File: src/rtl/score_display_pkg.sv
// score_display_pkg
// Shared definitions for the score display slice:
//   - position codes (WR..WL, ERROR) as seen on the position output
//   - LED pattern constants for the win and error displays
//   - FSM state enum for score_display
//   - helpers mapping a position code to its LED pattern
package score_display_pkg;

  localparam logic [3:0] POS_ERROR = 4'd0;
  localparam logic [3:0] POS_WR    = 4'd1;
  localparam logic [3:0] POS_R3    = 4'd2;
  localparam logic [3:0] POS_R2    = 4'd3;
  localparam logic [3:0] POS_R1    = 4'd4;
  localparam logic [3:0] POS_N     = 4'd5;
  localparam logic [3:0] POS_L1    = 4'd6;
  localparam logic [3:0] POS_L2    = 4'd7;
  localparam logic [3:0] POS_L3    = 4'd8;
  localparam logic [3:0] POS_WL    = 4'd9;

  localparam logic [6:0] LED_WL    = 7'b1110000;
  localparam logic [6:0] LED_WR    = 7'b0000111;
  localparam logic [6:0] LED_ERROR = 7'b1010101;
  localparam logic [6:0] LED_N     = 7'b0001000;
  localparam logic [6:0] LED_OFF   = 7'b0000000;

  typedef enum logic [1:0] {
    ST_IDLE  = 2'd0,
    ST_SLIDE = 2'd1,
    ST_WIN   = 2'd2,
    ST_ERR   = 2'd3
  } state_e;

  function automatic logic is_win(input logic [3:0] code);
    return (code == POS_WR) || (code == POS_WL);
  endfunction

  function automatic logic is_play(input logic [3:0] code);
    return (code >= POS_R3) && (code <= POS_L3);
  endfunction

  // Playfield codes 2..8 map onto bits 0..6 (R3 is bit 0, L3 is bit 6).
  function automatic logic [6:0] pos_leds(input logic [3:0] code);
    logic [6:0] l;
    l = LED_OFF;
    if (code == POS_WR)      l = LED_WR;
    else if (code == POS_WL) l = LED_WL;
    else if (is_play(code))  l = 7'b0000001 << (code - POS_R3);
    return l;
  endfunction

endpackage

File: src/rtl/score_display_decode.sv
// score_decode
// Combinational decode of the 7-bit scorer word [L3 L2 L1 N R1 R2 R3]
// into a 4-bit position code. Anything that is not a legal single
// position or a win word decodes to POS_ERROR.
//   score : in  7  scorer word
//   code  : out 4  position code (0 = error)
module score_decode (
  input  logic [6:0] score,
  output logic [3:0] code
);
  import score_display_pkg::*;

  always_comb begin
    code = POS_ERROR;
    case (score)
      7'b1000000: code = POS_L3;
      7'b0100000: code = POS_L2;
      7'b0010000: code = POS_L1;
      7'b0001000: code = POS_N;
      7'b0000100: code = POS_R1;
      7'b0000010: code = POS_R2;
      7'b0000001: code = POS_R3;
      LED_WL:     code = POS_WL;
      LED_WR:     code = POS_WR;
      default:    code = POS_ERROR;
    endcase
  end

endmodule

File: src/rtl/score_display.sv
// score_display
// Drives a 7-LED score bar from the registered scorer word. Position
// changes slide one LED per STEP_CYCLES clocks, a win blinks its three
// LEDs with a BLINK_CYCLES half-period, and illegal words show a fixed
// error pattern.
//   clk       : in   1  clock
//   rst       : in   1  asynchronous reset, active low
//   score     : in   7  scorer word
//   leds      : out  7  LED pattern
//   position  : out  4  displayed position code (0 in error)
//   moving    : out  1  sliding
//   step      : out  1  one-cycle pulse per position change
//   game_over : out  1  win display active
//   code_err  : out  1  error display active
module score_display #(
  parameter int unsigned STEP_CYCLES  = 4,
  parameter int unsigned BLINK_CYCLES = 8
) (
  input  logic       clk,
  input  logic       rst,
  input  logic [6:0] score,
  output logic [6:0] leds,
  output logic [3:0] position,
  output logic       moving,
  output logic       step,
  output logic       game_over,
  output logic       code_err
);
  import score_display_pkg::*;

  localparam logic [7:0] STEP_LAST  = 8'(STEP_CYCLES - 1);
  localparam logic [7:0] BLINK_LAST = 8'(BLINK_CYCLES - 1);

  logic [6:0] score_q;
  logic [3:0] dec;
  state_e     state_q, state_d;
  logic [3:0] cur_pos_q, cur_pos_d, tgt_pos_q, tgt_pos_d;
  logic [7:0] step_cnt_q, step_cnt_d, blink_cnt_q, blink_cnt_d;
  logic       blink_on_q, blink_on_d;
  logic       step_q, step_d;
  logic       moving_q, game_over_q, code_err_q;

  score_decode u_decode (
    .score (score_q),
    .code  (dec)
  );

  always_comb begin
    state_d     = state_q;
    cur_pos_d   = cur_pos_q;
    tgt_pos_d   = tgt_pos_q;
    step_cnt_d  = step_cnt_q;
    blink_cnt_d = blink_cnt_q;
    blink_on_d  = blink_on_q;
    step_d      = 1'b0;

    // WIN and ERR are checked before any slide bookkeeping so they
    // override a step that would otherwise land this cycle.
    case (state_q)
      ST_IDLE, ST_SLIDE: begin
        if (dec == POS_ERROR) begin
          state_d = ST_ERR;
        end else if (is_win(dec)) begin
          state_d     = ST_WIN;
          cur_pos_d   = dec;
          blink_on_d  = 1'b1;
          blink_cnt_d = '0;
          step_d      = 1'b1;
        end else if (state_q == ST_IDLE) begin
          if (dec != cur_pos_q) begin
            state_d    = ST_SLIDE;
            tgt_pos_d  = dec;
            step_cnt_d = '0;
          end
        end else begin
          // Retarget every cycle; the step timer keeps running.
          tgt_pos_d = dec;
          if (cur_pos_q == tgt_pos_q) begin
            state_d    = ST_IDLE;
            step_cnt_d = '0;
          end else if (step_cnt_q == STEP_LAST) begin
            step_cnt_d = '0;
            cur_pos_d  = (tgt_pos_q > cur_pos_q) ? cur_pos_q + 4'd1
                                                 : cur_pos_q - 4'd1;
            step_d     = 1'b1;
          end else begin
            step_cnt_d = step_cnt_q + 8'd1;
          end
        end
      end
      ST_WIN: begin
        if (dec == POS_N) begin
          state_d    = ST_IDLE;
          cur_pos_d  = POS_N;
          tgt_pos_d  = POS_N;
          blink_on_d = 1'b0;
        end else if (dec == POS_ERROR) begin
          state_d = ST_ERR;
        end else if (blink_cnt_q == BLINK_LAST) begin
          blink_cnt_d = '0;
          blink_on_d  = ~blink_on_q;
        end else begin
          blink_cnt_d = blink_cnt_q + 8'd1;
        end
      end
      ST_ERR: begin
        if (is_win(dec)) begin
          state_d     = ST_WIN;
          cur_pos_d   = dec;
          blink_on_d  = 1'b1;
          blink_cnt_d = '0;
          step_d      = 1'b1;
        end else if (is_play(dec)) begin
          state_d   = ST_IDLE;
          cur_pos_d = dec;
          tgt_pos_d = dec;
        end
      end
      default: state_d = ST_IDLE;
    endcase
  end

  always_ff @(posedge clk or negedge rst) begin
    if (!rst) begin
      score_q     <= LED_N;
      state_q     <= ST_IDLE;
      cur_pos_q   <= POS_N;
      tgt_pos_q   <= POS_N;
      step_cnt_q  <= '0;
      blink_cnt_q <= '0;
      blink_on_q  <= 1'b0;
      step_q      <= 1'b0;
      moving_q    <= 1'b0;
      game_over_q <= 1'b0;
      code_err_q  <= 1'b0;
    end else begin
      score_q     <= score;
      state_q     <= state_d;
      cur_pos_q   <= cur_pos_d;
      tgt_pos_q   <= tgt_pos_d;
      step_cnt_q  <= step_cnt_d;
      blink_cnt_q <= blink_cnt_d;
      blink_on_q  <= blink_on_d;
      step_q      <= step_d;
      moving_q    <= (state_d == ST_SLIDE);
      game_over_q <= (state_d == ST_WIN);
      code_err_q  <= (state_d == ST_ERR);
    end
  end

  always_comb begin
    leds     = pos_leds(cur_pos_q);
    position = cur_pos_q;
    case (state_q)
      ST_WIN: leds = blink_on_q ? pos_leds(cur_pos_q) : LED_OFF;
      ST_ERR: begin
        leds     = LED_ERROR;
        position = POS_ERROR;
      end
      default: ;
    endcase
  end

  assign moving    = moving_q;
  assign step      = step_q;
  assign game_over = game_over_q;
  assign code_err  = code_err_q;

endmodule
File: config.mk
export PLATFORM = ihp-sg13g2
export DESIGN_NAME = score_display
export DESIGN_NICKNAME = d
export VERILOG_FILES = /design/src/rtl/score_display_pkg.sv /design/src/rtl/score_display_decode.sv /design/src/rtl/score_display.sv
export SDC_FILE = /design/constraint.sdc
export NUM_CORES = 1
export LEC_CHECK = 0
export ABC_AREA = 1
export BUFFER_PORTS_ARGS = -buffer_cell sg13g2_buf_2
export CORE_UTILIZATION = 45
export DETAILED_ROUTE_END_ITERATION = 10
export PLACE_DENSITY = 0.7
export SYNTH_ARGS = -nofsm -noshare
export SYNTH_HDL_FRONTEND = slang
export SYNTH_HIERARCHICAL = 1
export SYNTH_SLANG_ARGS = --single-unit
File: constraint.sdc
create_clock -name clk -period 3.6 [get_ports clk]
set_input_delay 0.54 -clock clk [delete_from_list [all_inputs] [get_ports clk]]
set_output_delay 0.54 -clock clk [all_outputs]
set_load 0.01 [all_outputs]
---- Word level (Yosys, flattened, before mapping) ----
Cells that the tools add are included.
cells by class
  add/sub/neg operators ................... 5
  order comparisons ....................... 5
  equal/unequal tests ..................... 39
  shift operators ......................... 1
  muxes and demuxes ....................... 56
  bitwise gates (word level) .............. 3
  reduce and logical (&&, ||, !) cells .... 11
operators by type and width
  operator                                                           number
  2-to-1 mux 8 bit                                                   9
  2-to-1 mux 4 bit                                                   15
  one-hot mux 4 bit (9 select lines)                                 1
  2-to-1 mux 7 bit                                                   4
  one-hot mux 4 bit (3 select lines)                                 2
  one-hot mux 8 bit (3 select lines)                                 1
  != test 3 bit, second input constant                               7
  2-to-1 mux 2 bit                                                   9
  adder 8 x 1 -> 8 bit, second input constant                        2
  equality test 7 x 3 -> 1 bit, second input constant                2
  equality test 7 bit, second input constant                         2
  != test 2 bit, second input constant                               7
  one-hot mux 7 bit (2 select lines)                                 1
  AND reduction 6 bit                                                2
  2-to-1 mux 1 bit                                                   11
  equality test 2 bit, second input constant                         4
  equality test 4 x 1 -> 1 bit, second input constant                2
  equality test 4 bit, second input constant                         2
  equality test 8 x 2 -> 1 bit, second input constant                1
  equality test 8 x 3 -> 1 bit, second input constant                1
  greater-or-equal comparator 4 x 2 -> 1 bit, second input constant  2
  less-or-equal comparator 4 bit, second input constant              2
  equality test 7 x 1 -> 1 bit, second input constant                1
  equality test 7 x 2 -> 1 bit, second input constant                1
  24 further kinds                                                   29
storage, ports and cells
  register bits after elaboration ......... 38
  input port bits ......................... 9
  output and inout bits ................... 15
  logic and storage cells ................. 131

---- Depth between registers and ports, before layout ----
Gate-level depths: netlist of run 1.
  depth in word-level cells ............... 9
  depth in mapped cells ................... 17
  depth with buffers taken out ............ 16

---- Modules after synthesis ----
The synthesis of run 1 kept the hierarchy.
modules (own cells, without submodules)
  module         instances  cells an instance  area an instance (um^2)  sequential area each (um^2)
  score_display  1          286                3971.5                   1861.6
  score_decode   1          31                 272.2                    0.0

---- Worst setup path before layout of run 1 ----
No wires, ideal clock.
  kind .................................... register to register
  from .................................... register score_q[4]
  to ...................................... register blink_cnt_q[2]
  setup time .............................. 0.128 ns
  data arrival time ....................... 1.402 ns
  data required time ...................... 3.472 ns
  slack ................................... 2.070 ns
  stages on the path, launching flop included .. 16
  path buffers ............................ 2
  clock period less this slack ............ 1.530 ns
  path through ............................ dfrbpq_1 > nand2_1 > nor2b_1 > nand3b_1 > nand3b_1 > inv_2 > nand2_2 > nor3_2 > inv_1 > o21ai_1 > nor2b_2 > nand2_2 > nand3_1 > buf_4 > buf_8 > o21ai_1
on the way
  word-level cells in the longest chain between the ends .. 7
  elaborated cells on any way between the ends .. 22
  those cells by class .................... eq/ne (15); mux (4); reduce/logical (3)
ends and longest elaborated chain
  element                                                                     line                        RTL
  from (decl)                                                                 score_display.sv:34         logic [6:0] score_q;
  from (signal assigned)                                                      score_display.sv:137        score_q <= score;
  equality test 7 x 3 -> 1 bit (tied with other cells)                        score_display_decode.sv:15  case (score)
  one-hot mux 4 bit (9 select lines) *                                        score_display_decode.sv:15
  via dec[2]                                                                  score_display.sv:35         logic [3:0] dec;
  equality test 4 x 1 -> 1 bit / equality test 4 bit (equally long branches)  score_display_pkg.sv:34     return (code == POS_WR) || (code == POS_WL);
  logical OR 1 bit                                                            score_display_pkg.sv:34
  2-to-1 mux 8 bit (2 in series)                                              --
  one-hot mux 8 bit (3 select lines)                                          --
  to (signal assigned)                                                        score_display.sv:142        blink_cnt_q <= blink_cnt_d;
  to (decl)                                                                   score_display.sv:38         logic [7:0] step_cnt_q, step_cnt_d, blink_cnt_q, blink_cnt_d;
Mark *: on every way through the listed nets, which the timed path passes. The rest lies on a longest branch. The select of a mux whose other input is x is not followed.
A chain may end at the register's enable or synchronous reset.

---- Final worst setup path of run 1 ----
  from .................................... register score_q[0]
  to ...................................... register blink_cnt_q[5]
Same word-level chain as after synthesis.

==> flow_metrics.env, run 1 <==
export IMPL_overflow=0
export IMPL_cts_root_buf="buf_4"
export IMPL_ctsResizeCount=0
export IMPL_dieWidth_um=132
export IMPL_ys_warn_count=4
export IMPL_synth_compound_area_frac=0.113
export IMPL_routed_top_layer="Metal4"
export IMPL_min_delay_path_depth=2
export IMPL_synth_comb_area_leader="simple AND/OR/NAND/NOR gates"
export IMPL_taps=0
export IMPL_critical_path_arrival_ns=2.08
export IMPL_synth_simple_area_share=0.325
export IMPL_rsz0062_at_grt="no"
export IMPL_ys_seq_area_frac=0.439
export IMPL_port_buffers=23
export IMPL_grt_pass1_vias=2079
export IMPL_hold_violations=0
export IMPL_gp_congestion=0.471
export IMPL_syn_num_nets=326
export IMPL_antenna_found_initial=0
export IMPL_crit_fanout=8
export IMPL_gr_usage_all_layers=0.0568
export IMPL_slew_violations=0
export IMPL_grt_pass1_wl_um=11500
export IMPL_layout_drive_gt1_share=0.153
export IMPL_wl_per_cell_um=19.2
export IMPL_start_util=0.465
export IMPL_tritoncts="built"
export IMPL_p_per_area_mw_per_mm2=326
export IMPL_cp_end_kind="flop"
export IMPL_synth_area_mux_share=0
export IMPL_path_cells="nor2_2, nand2_2, nor3_1, inv_1, nor2_1, a22oi_1, nor2b_2, nand2_2, nand3_1, buf_1, o21ai_1"
export IMPL_num_vias=2070
export IMPL_p_seq_frac=0.510
export IMPL_clkTransAtPathRegs_ns=0.04
export IMPL_tightest_slew_ns=0.356
export IMPL_p_switching_mw=0.492
export IMPL_drt_total_wl_um=6790
export IMPL_fmax_mhz=504
export IMPL_drt_pass1_iterations=4
export IMPL_maxCapViolations=0
export IMPL_path_common_cell="nand2_2"
export IMPL_setup_tns_ns=0
export IMPL_clock_sinks=38
export IMPL_viasPerCell=5.85
export IMPL_ant_nets=0
export IMPL_sw_frac_of_total=0.332
export IMPL_critical_path_max_stage_delay_ns=0.31
export IMPL_ios=24
export IMPL_synth_xor_xnor_area_share=0.0274
export IMPL_drv_fanout=0
export IMPL_period_needed_ns=1.98
export IMPL_nNetsFinal=363
export IMPL_reg2reg_depth=11
export IMPL_antenna_cells=0
export IMPL_cp_start_kind="flop"
export IMPL_wl_metal4_um=262
export IMPL_timing_rr_start="score_q[0]"
export IMPL_crit_slowest_cell="nor3_1"
export IMPL_core_mm2=0.00912
export IMPL_min_from="blink_cnt_q[2]"
export IMPL_die_h_um=132
export IMPL_clk_latency_ns=0.22
export IMPL_ir_drop_mv=3.06
export IMPL_cts_buffers=9
export IMPL_drt_iter0_markers=108
export IMPL_cp_data_required_time_ns=3.69
export IMPL_p_int_mw=0.989
export IMPL_synth_cells=317
export IMPL_status="finished, final reports clean"
export IMPL_hp_class="flop to flop"
export IMPL_crit_type="flop to flop"
export IMPL_power_frac_clock=0.124
export IMPL_grt_max_degree=9
export IMPL_avgSynthCellArea_um2=13.4
export IMPL_h_tree_depth=3
export IMPL_comb_power_share=0.365
export IMPL_die_area_mm2=0.0175
export IMPL_cts_setup_buffers=0
export IMPL_syn2layout_area_growth_pct=7.05
export IMPL_wl_metal2_um=3340
export IMPL_metal3_length_um=3190
export IMPL_layout_worst_path_cycle_share=0.551
export IMPL_finalClockSkew_ns=0.00801
export IMPL_startpoint="score_q[0]"
export IMPL_dpl_hpwl_um=5370
export IMPL_leakagePower_nw=299
export IMPL_drc=0
export IMPL_cts_buffer_depth=2
export IMPL_relSlewSlack=0.858
export IMPL_cts_hold_buf=0
export IMPL_setup_viol=0
export IMPL_fp_row_count=25
export IMPL_yosys_register_bits=38
export IMPL_ys_types=27
export IMPL_utilization=0.498
export IMPL_netlist_area_mm2=0.00424
registers in the layout, summed over array words and instances, names as in the netlist:
name	cells
code_err	1
score_q	7
step	1
moving	1
cur_pos_q	4
blink_cnt_q	8
blink_on_q	1
tgt_pos_q	4
state_q	2
game_over	1
step_cnt_q	8
Yosys cell counts:
library cell / instances / area share
a21o_1: 1 / 0.0030
a21oi_1: 14 / 0.030
a22oi_1: 7 / 0.018
and2_1: 1 / 0.0021
and3_1: 1 / 0.0030
buf_4: 1 / 0.0034
buf_8: 4 / 0.022
dfrbpq_1: 38 / 0.44
inv_1: 43 / 0.055
inv_2: 6 / 0.010
inv_4: 2 / 0.0051
nand2_1: 60 / 0.10
nand2_2: 5 / 0.013
nand2b_1: 8 / 0.017
nand3_1: 23 / 0.049
nand3b_1: 3 / 0.0090
nand4_1: 4 / 0.010
nor2_1: 37 / 0.063
nor2_2: 5 / 0.013
nor2b_1: 2 / 0.0043
nor2b_2: 2 / 0.0060
nor3_1: 8 / 0.017
nor3_2: 2 / 0.0077
nor4_1: 3 / 0.0077
o21ai_1: 29 / 0.062
xnor2_1: 6 / 0.021
xor2_1: 2 / 0.0068
per-layer routing:
layer,up-vias,global-route usage
Metal4,0,0
Metal3,44,0.0911
Metal2,900,0.142
Metal1,1126,-
Metal5,-,0
worst max-delay path: cells and delay by family, from the launching register on:
family                 cells  cell delay, ns
and+or+nand+nor            7            1.09
buffers and inverters      2            0.35
AOI/OAI and AO/OA          2            0.24
DFF                        1            0.19
cell type report:
class	count	area, um^2
clock buffers	9	131
clock inverters	2	10.9
repair buffers	31	267
flip-flops and latches	38	1860
fillers	569	4570
inverters	51	299
multi-input cells	223	1970
power by group through the flow:
stage,clock [mW],sequential [mW],combinational (mW)
after floorplan,0,0.741,0.445
after global placement,0,0.762,0.537
after detailed placement,0,0.763,0.543
after CTS,0.193,0.757,0.545
after global routing,0.208,0.766,0.621
final,0.184,0.756,0.541
per-stage QoR:
stage | instance area, um^2 | power, mW | hold WS [ns] | setup WS (ns) | cells
floorplan | 4240 | 1.19 | 0.266 | 2.07 | 317
global placement | 4400 | 1.30 | 0.281 | 1.68 | 343
detailed placement | 4400 | 1.31 | 0.282 | 1.59 | 343
finish | 4540 | 1.48 | 0.292 | 1.62 | 354
global route | 4540 | 1.60 | 0.308 | 1.36 | 354
CTS | 4540 | 1.50 | 0.295 | 1.60 | 354
cells by family after synthesis:
family | after synthesis
buffers and inverters | 56
AOI/OAI and AO/OA | 51
xor gates and xnor gates | 8
and+or+nand+nor | 164
DFF | 38
worst paths after layout:
| check | to | slack, ns |
|---|---|---|
| worst min-delay path | blink_cnt_q[2] | 0.29 |
| worst min register to register | blink_cnt_q[2] | 0.29 |
| min in group asynchronous | step_cnt_q[6] | 0.55 |
| worst max register to register | blink_cnt_q[5] | 1.62 |
| worst max-delay path | blink_cnt_q[5] | 1.62 |
| max in group asynchronous | step_cnt_q[2] | 2.39 |
cells in the final DEF (no fill, tap or decap), types with 7 or more instances in the layout:
cell      instances
dfrbpq_1         38
o21ai_1          29
nand3_1          23
buf_4             9
inv_1            45
nand2_1          60
a21oi_1          14
nand2b_1          8
buf_2            23
buf_1             8
nor2_1           37
a22oi_1           7
nor3_1            8
Power figures use the tool's default switching activity.
==> run 2, diff against run 1 <==
==> constraint.sdc (replaced) <==
create_clock -name clk -period 1.9 [get_ports clk]
set_input_delay 0.285 -clock clk [delete_from_list [all_inputs] [get_ports clk]]
set_output_delay 0.285 -clock clk [all_outputs]
set_load 0.01 [all_outputs]
==> run 2 against run 1 <==
Against the previous run:
- maximum frequency increased by 9.4%
- die area unchanged
- clock skew decreased by 0.0023 ns
- clock-buffer cell count unchanged
- non-clock buffer count increased by 13
- utilization increased by 1.3 points
==> flow_metrics.env, run 2 (synthesized netlist as in run 1, its figures left out) <==
export IMPL_status="finished, final reports clean"
export IMPL_mostFrequentLayoutCell="nand2_1"
export IMPL_tightest_slew_ns=0.243
export IMPL_cp_start_kind="flop"
export IMPL_critical_path_arrival_ns=1.91
export IMPL_setup_viol=0
export IMPL_gp_congestion=0.472
export IMPL_drv_fanout=0
export IMPL_grt_max_degree=9
export IMPL_viasPerCell=5.81
export IMPL_drt_pass1_iterations=6
export IMPL_drt_iter0_markers=144
export IMPL_crit_fanout=8
export IMPL_grt_pass1_wl_um=11700
export IMPL_taps=0
export IMPL_tritoncts="built"
export IMPL_syn2layout_area_growth_pct=9.83
export IMPL_finalClockSkew_ns=0.00574
export IMPL_dpl_hpwl_um=5420
export IMPL_wl_per_cell_um=19.5
export IMPL_cts_hold_buf=0
export IMPL_num_vias=2133
export IMPL_nFillCells=554
export IMPL_antenna_found_initial=0
export IMPL_hp_class="input pin to flop"
export IMPL_nNetsFinal=376
export IMPL_dieWidth_um=132
export IMPL_relSlewSlack=0.903
export IMPL_drc=0
export IMPL_clk_latency_ns=0.23
export IMPL_cts_buffer_depth=2
export IMPL_crit_type="flop to flop"
export IMPL_final_cell_mix="nand2_1, inv_1, dfrbpq_1, nor2_1, o21ai_1"
export IMPL_dpl_cell_area_mm2=0.00443
export IMPL_layout_drive_gt1_share=0.166
export IMPL_gr_usage_all_layers=0.0586
export IMPL_h_tree_depth=3
export IMPL_setup_tns_ns=0
export IMPL_utilization=0.511
export IMPL_leakagePower_nw=296
export IMPL_clock_sinks=38
export IMPL_maxCapViolations=0
export IMPL_antenna_cells=0
export IMPL_die_h_um=132
export IMPL_clkTransAtPathRegs_ns=0.04
export IMPL_cp_data_required_time_ns=1.99
export IMPL_p_per_area_mw_per_mm2=618
export IMPL_port_buffers=23
export IMPL_cts_root_buf="buf_4"
export IMPL_fmax_mhz=551
export IMPL_overflow=0
export IMPL_start_util=0.465
export IMPL_core_mm2=0.00912
export IMPL_fp_row_count=25
export IMPL_cp_end_kind="flop"
export IMPL_layout_worst_path_cycle_share=0.955
export IMPL_ios=24
export IMPL_cts_buffers=9
export IMPL_ir_drop_mv=6.00
export IMPL_ant_nets=0
export IMPL_hold_violations=0
export IMPL_drt_total_wl_um=7170
export IMPL_reg_largest_list="blink_cnt_q: 8 flops, step_cnt_q: 8 flops, score_q: 7 flops"
export IMPL_fin_area_mm2=0.00466
export IMPL_p_total_mw=2.88
export IMPL_grt_pass1_vias=2122
export IMPL_die_area_mm2=0.0175
export IMPL_slew_violations=0
export IMPL_period_needed_ns=1.81
## run 2: metal layers
metal / track usage / routed length [um] / up-vias
Metal1: - / - / 1142
Metal2: 0.141 / 3640 / 945
Metal3: 0.0976 / 3320 / 46
Metal4: 0.000540 / 213 / 0
Metal5: 0 / 0 / -
## run 2: path summary, 6_finish.rpt
| check | startpoint | end | slack [ns] | depth (start not counted) |
|---|---|---|---|---|
| max | score_q[5] | blink_cnt_q[4] | 0.09 | 14 |
| min | score[4] | score_q[4] | 0.14 | 1 |
| max reg2reg | score_q[5] | blink_cnt_q[4] | 0.09 | 14 |
| min reg2reg | blink_cnt_q[5] | blink_cnt_q[5] | 0.30 | 2 |
| max in group asynchronous | rst | tgt_pos_q[3] | 1.11 | 3 |
| min in group asynchronous | rst | step_cnt_q[4] | 0.26 | 1 |
## run 2: metrics by stage
| step | hold slack, ns | std cells | setup slack [ns] |
|---|---|---|---|
| CTS | 0.132 | 358 | 0.0569 |
| global route | 0.109 | 367 | -0.0992 |
| floorplan | 0.266 | 317 | 0.370 |
| global placement | 0.279 | 347 | 0.119 |
| finish | 0.144 | 367 | 0.0864 |
| detailed placement | 0.287 | 347 | 0.0775 |
## run 2: area by class of cell
class	instances	area (um^2)	share of cell area
clock inverters	2	10.9	0.00234
flip-flops and latches	38	1860	0.399
repair buffers	44	365	0.0782
inverters	51	299	0.0642
multi-input cells	223	1990	0.428
clock buffers	9	131	0.0280
## run 2: critical path, cell delays in order, from the launching register on
cell,delay [ns]
dfrbpq_1,0.21
nand2_1,0.08
nor2b_1,0.10
nand3b_1,0.07
nand3b_1,0.14
inv_2,0.06
nand2_2,0.09
nor3_2,0.18
inv_1,0.06
o21ai_1,0.15
nor2b_2,0.08
nand2_2,0.06
nand3_1,0.14
buf_2,0.16
o21ai_1,0.11
## run 2: power by group
group,internal (mW),switching [mW]
registers,1.32,0.121
logic,0.405,0.677
clock network,0.177,0.181
total,1.90,0.979
## run 2: timing repair
item | in CTS | in global routing
hold endpoints to repair | 0 | 0
endpoints found under the setup margin | 0 | 13
setup buffers | 0 | 9
resized for setup | 0 | 7
==> run 3, diff against run 2 <==
--- a/config.mk
+++ b/config.mk
@@ -7,6 +7,7 @@
 export LEC_CHECK = 0
 export ABC_AREA = 1
 export BUFFER_PORTS_ARGS = -buffer_cell sg13g2_buf_2
+export CORE_MARGIN = 25
 export CORE_UTILIZATION = 45
 export DETAILED_ROUTE_END_ITERATION = 10
 export PLACE_DENSITY = 0.7
==> run 3 against run 2 <==
Against the previous run:
- worst setup slack improved by 0.066 ns
- sequential cell count unchanged
- register-to-register slack improved by 0.07 ns
- via count decreased by 0.89%
- power increased by 0.16%
- critical path depth increased by 1
- wire length increased by 4.0%
- first-iteration DRC count decreased by 3.5%
- die area increased by 24%
- combinational power about the same
- worst hold slack got worse by 0.00075 ns
==> flow_metrics.env, run 3 (synthesized netlist as in run 1, its figures left out) <==
export IMPL_p_per_area_mw_per_mm2=619
export IMPL_hold_violations=0
export IMPL_drt_iter0_markers=139
export IMPL_port_buffers=23
export IMPL_cts_buffers=9
export IMPL_fmax_mhz=572
export IMPL_critical_path_arrival_ns=1.85
export IMPL_tightest_slew_ns=0.282
export IMPL_cp_data_required_time_ns=2.00
export IMPL_relSlewSlack=0.888
export IMPL_gr_usage_all_layers=0.0483
export IMPL_cts_hold_buf=0
export IMPL_fp_row_count=25
export IMPL_cp_end_kind="flop"
export IMPL_nNetsFinal=377
export IMPL_num_vias=2114
export IMPL_rsz0062_at_grt="yes"
export IMPL_antenna_found_initial=0
export IMPL_maxCapViolations=0
export IMPL_grt_max_degree=9
export IMPL_slew_violations=0
export IMPL_ios=24
export IMPL_gr_usage_metal3=0.0782
export IMPL_wl_metal2_um=3780
export IMPL_status="finished, final reports clean"
export IMPL_grt_util_metal4=0.00191
export IMPL_die_area_mm2=0.0216
export IMPL_viasPerCell=5.74
export IMPL_core_mm2=0.00912
export IMPL_setup_viol=0
export IMPL_dpl_hpwl_um=5760
export IMPL_ant_nets=0
export IMPL_taps=0
export IMPL_cp_start_kind="flop"
export IMPL_layout_worst_path_cycle_share=0.920
export IMPL_mostFrequentLayoutCell="nand2_1"
export IMPL_die_h_um=147
export IMPL_gp_congestion=0.509
export IMPL_crit_fanout=8
export IMPL_fin_area_mm2=0.00466
export IMPL_setup_tns_ns=0
export IMPL_grt_busiest_layer="Metal2"
export IMPL_grt_pass1_wl_um=12000
export IMPL_leakagePower_nw=298
export IMPL_overflow=0
export IMPL_cts_buffer_depth=2
export IMPL_final_cell_mix="nand2_1, inv_1, dfrbpq_1, nor2_1, o21ai_1"
export IMPL_cts_root_buf="buf_4"
export IMPL_grt_pass1_vias=2052
export IMPL_finalClockSkew_ns=0.00848
export IMPL_drt_pass1_iterations=4
export IMPL_start_util=0.465
export IMPL_antenna_cells=0
export IMPL_tritoncts="built"
export IMPL_crit_type="flop to flop"
export IMPL_drt_total_wl_um=7460
export IMPL_use_metal2=0.118
export IMPL_clkTransAtPathRegs_ns=0.04
export IMPL_wl_metal4_um=229
export IMPL_metal3_length_um=3450
export IMPL_drc=0
export IMPL_h_tree_depth=3
export IMPL_syn2layout_area_growth_pct=9.92
export IMPL_hp_class="input pin to flop"
export IMPL_clock_sinks=38
export IMPL_dieWidth_um=147
export IMPL_wl_per_cell_um=20.3
export IMPL_drv_fanout=0
export IMPL_period_needed_ns=1.75
export IMPL_reg_largest_list="blink_cnt_q: 8 flops, step_cnt_q: 8 flops, score_q: 7 flops"
export IMPL_clk_latency_ns=0.23
export IMPL_ir_drop_mv=6.32
export IMPL_layout_drive_gt1_share=0.155
export IMPL_dpl_cell_area_mm2=0.00443
==> run 3: cell count changes in the layout (fill, tap and decap cells not counted), sizes merged <==
cell / delta
buf: +1
==> run 3: stage by stage <==
step	util	worst slack, ns	instances	total power, mW	hold slack, ns
4_1_cts	0.501	0.0156	357	2.87	0.132
3_5_place_dp	0.485	0.0394	346	2.51	0.285
2_1_floorplan	-	0.370	317	2.25	0.266
6_report	0.512	0.152	368	2.89	0.144
5_1_grt	0.512	-0.0183	368	3.10	0.111
3_3_place_gp	0.485	0.0658	346	2.49	0.281
==> run 3: critical path, cell delays in order, from the launching register on <==
cell and delay, ns:
dfrbpq_1 0.21, nand2_1 0.09, nor2b_1 0.09, nand3b_1 0.07
nand3b_1 0.12, inv_2 0.06, nand2_2 0.08, nor3_2 0.18
a22oi_1 0.14, nor2b_2 0.13, nand2_2 0.06, nand3_1 0.13
buf_4 0.13, inv_2 0.04, nand2_1 0.05, o21ai_1 0.04
==> run 3: area by class of cell <==
cell class | instances | area [um^2]
Fill cell | 534 | 4450
Multi-Input combinational cell | 223 | 1980
Sequential cell | 38 | 1860
Timing Repair Buffer | 45 | 383
Inverter | 51 | 299
Clock buffer | 9 | 131
Clock inverter | 2 | 10.9
==> run 3: layer usage <==
layer / share of wire / vias to the layer above
Metal1: - / 1153
Metal5: 0 / -
Metal4: 0.031 / 0
Metal3: 0.46 / 36
Metal2: 0.51 / 925
==> run 3: path summary, 6_finish.rpt <==
check	depth (start not counted)	to	slack [ns]	start
worst min register to register	2	blink_cnt_q[2]	0.30	blink_cnt_q[2]
max in group asynchronous	3	blink_cnt_q[2]	1.15	rst
worst max-delay path	15	blink_cnt_q[3]	0.15	score_q[4]
worst max register to register	15	blink_cnt_q[3]	0.15	score_q[4]
min in group asynchronous	1	step_cnt_q[5]	0.27	rst
worst min-delay path	1	score_q[5]	0.14	score[5]
==> run 3: what timing repair did <==
| item | 4_1_cts | 5_1_grt |
|---|---|---|
| endpoints found under the setup margin | 0 | 15 |
| setup buffers | 0 | 11 |
| resized for setup | 0 | 2 |
==> run 3: power breakdown <==
group | internal, mW | total, mW | switching (mW)
Combinational | 0.409 | 1.08 | 0.673
Clock | 0.177 | 0.358 | 0.182
Sequential | 1.32 | 1.45 | 0.125
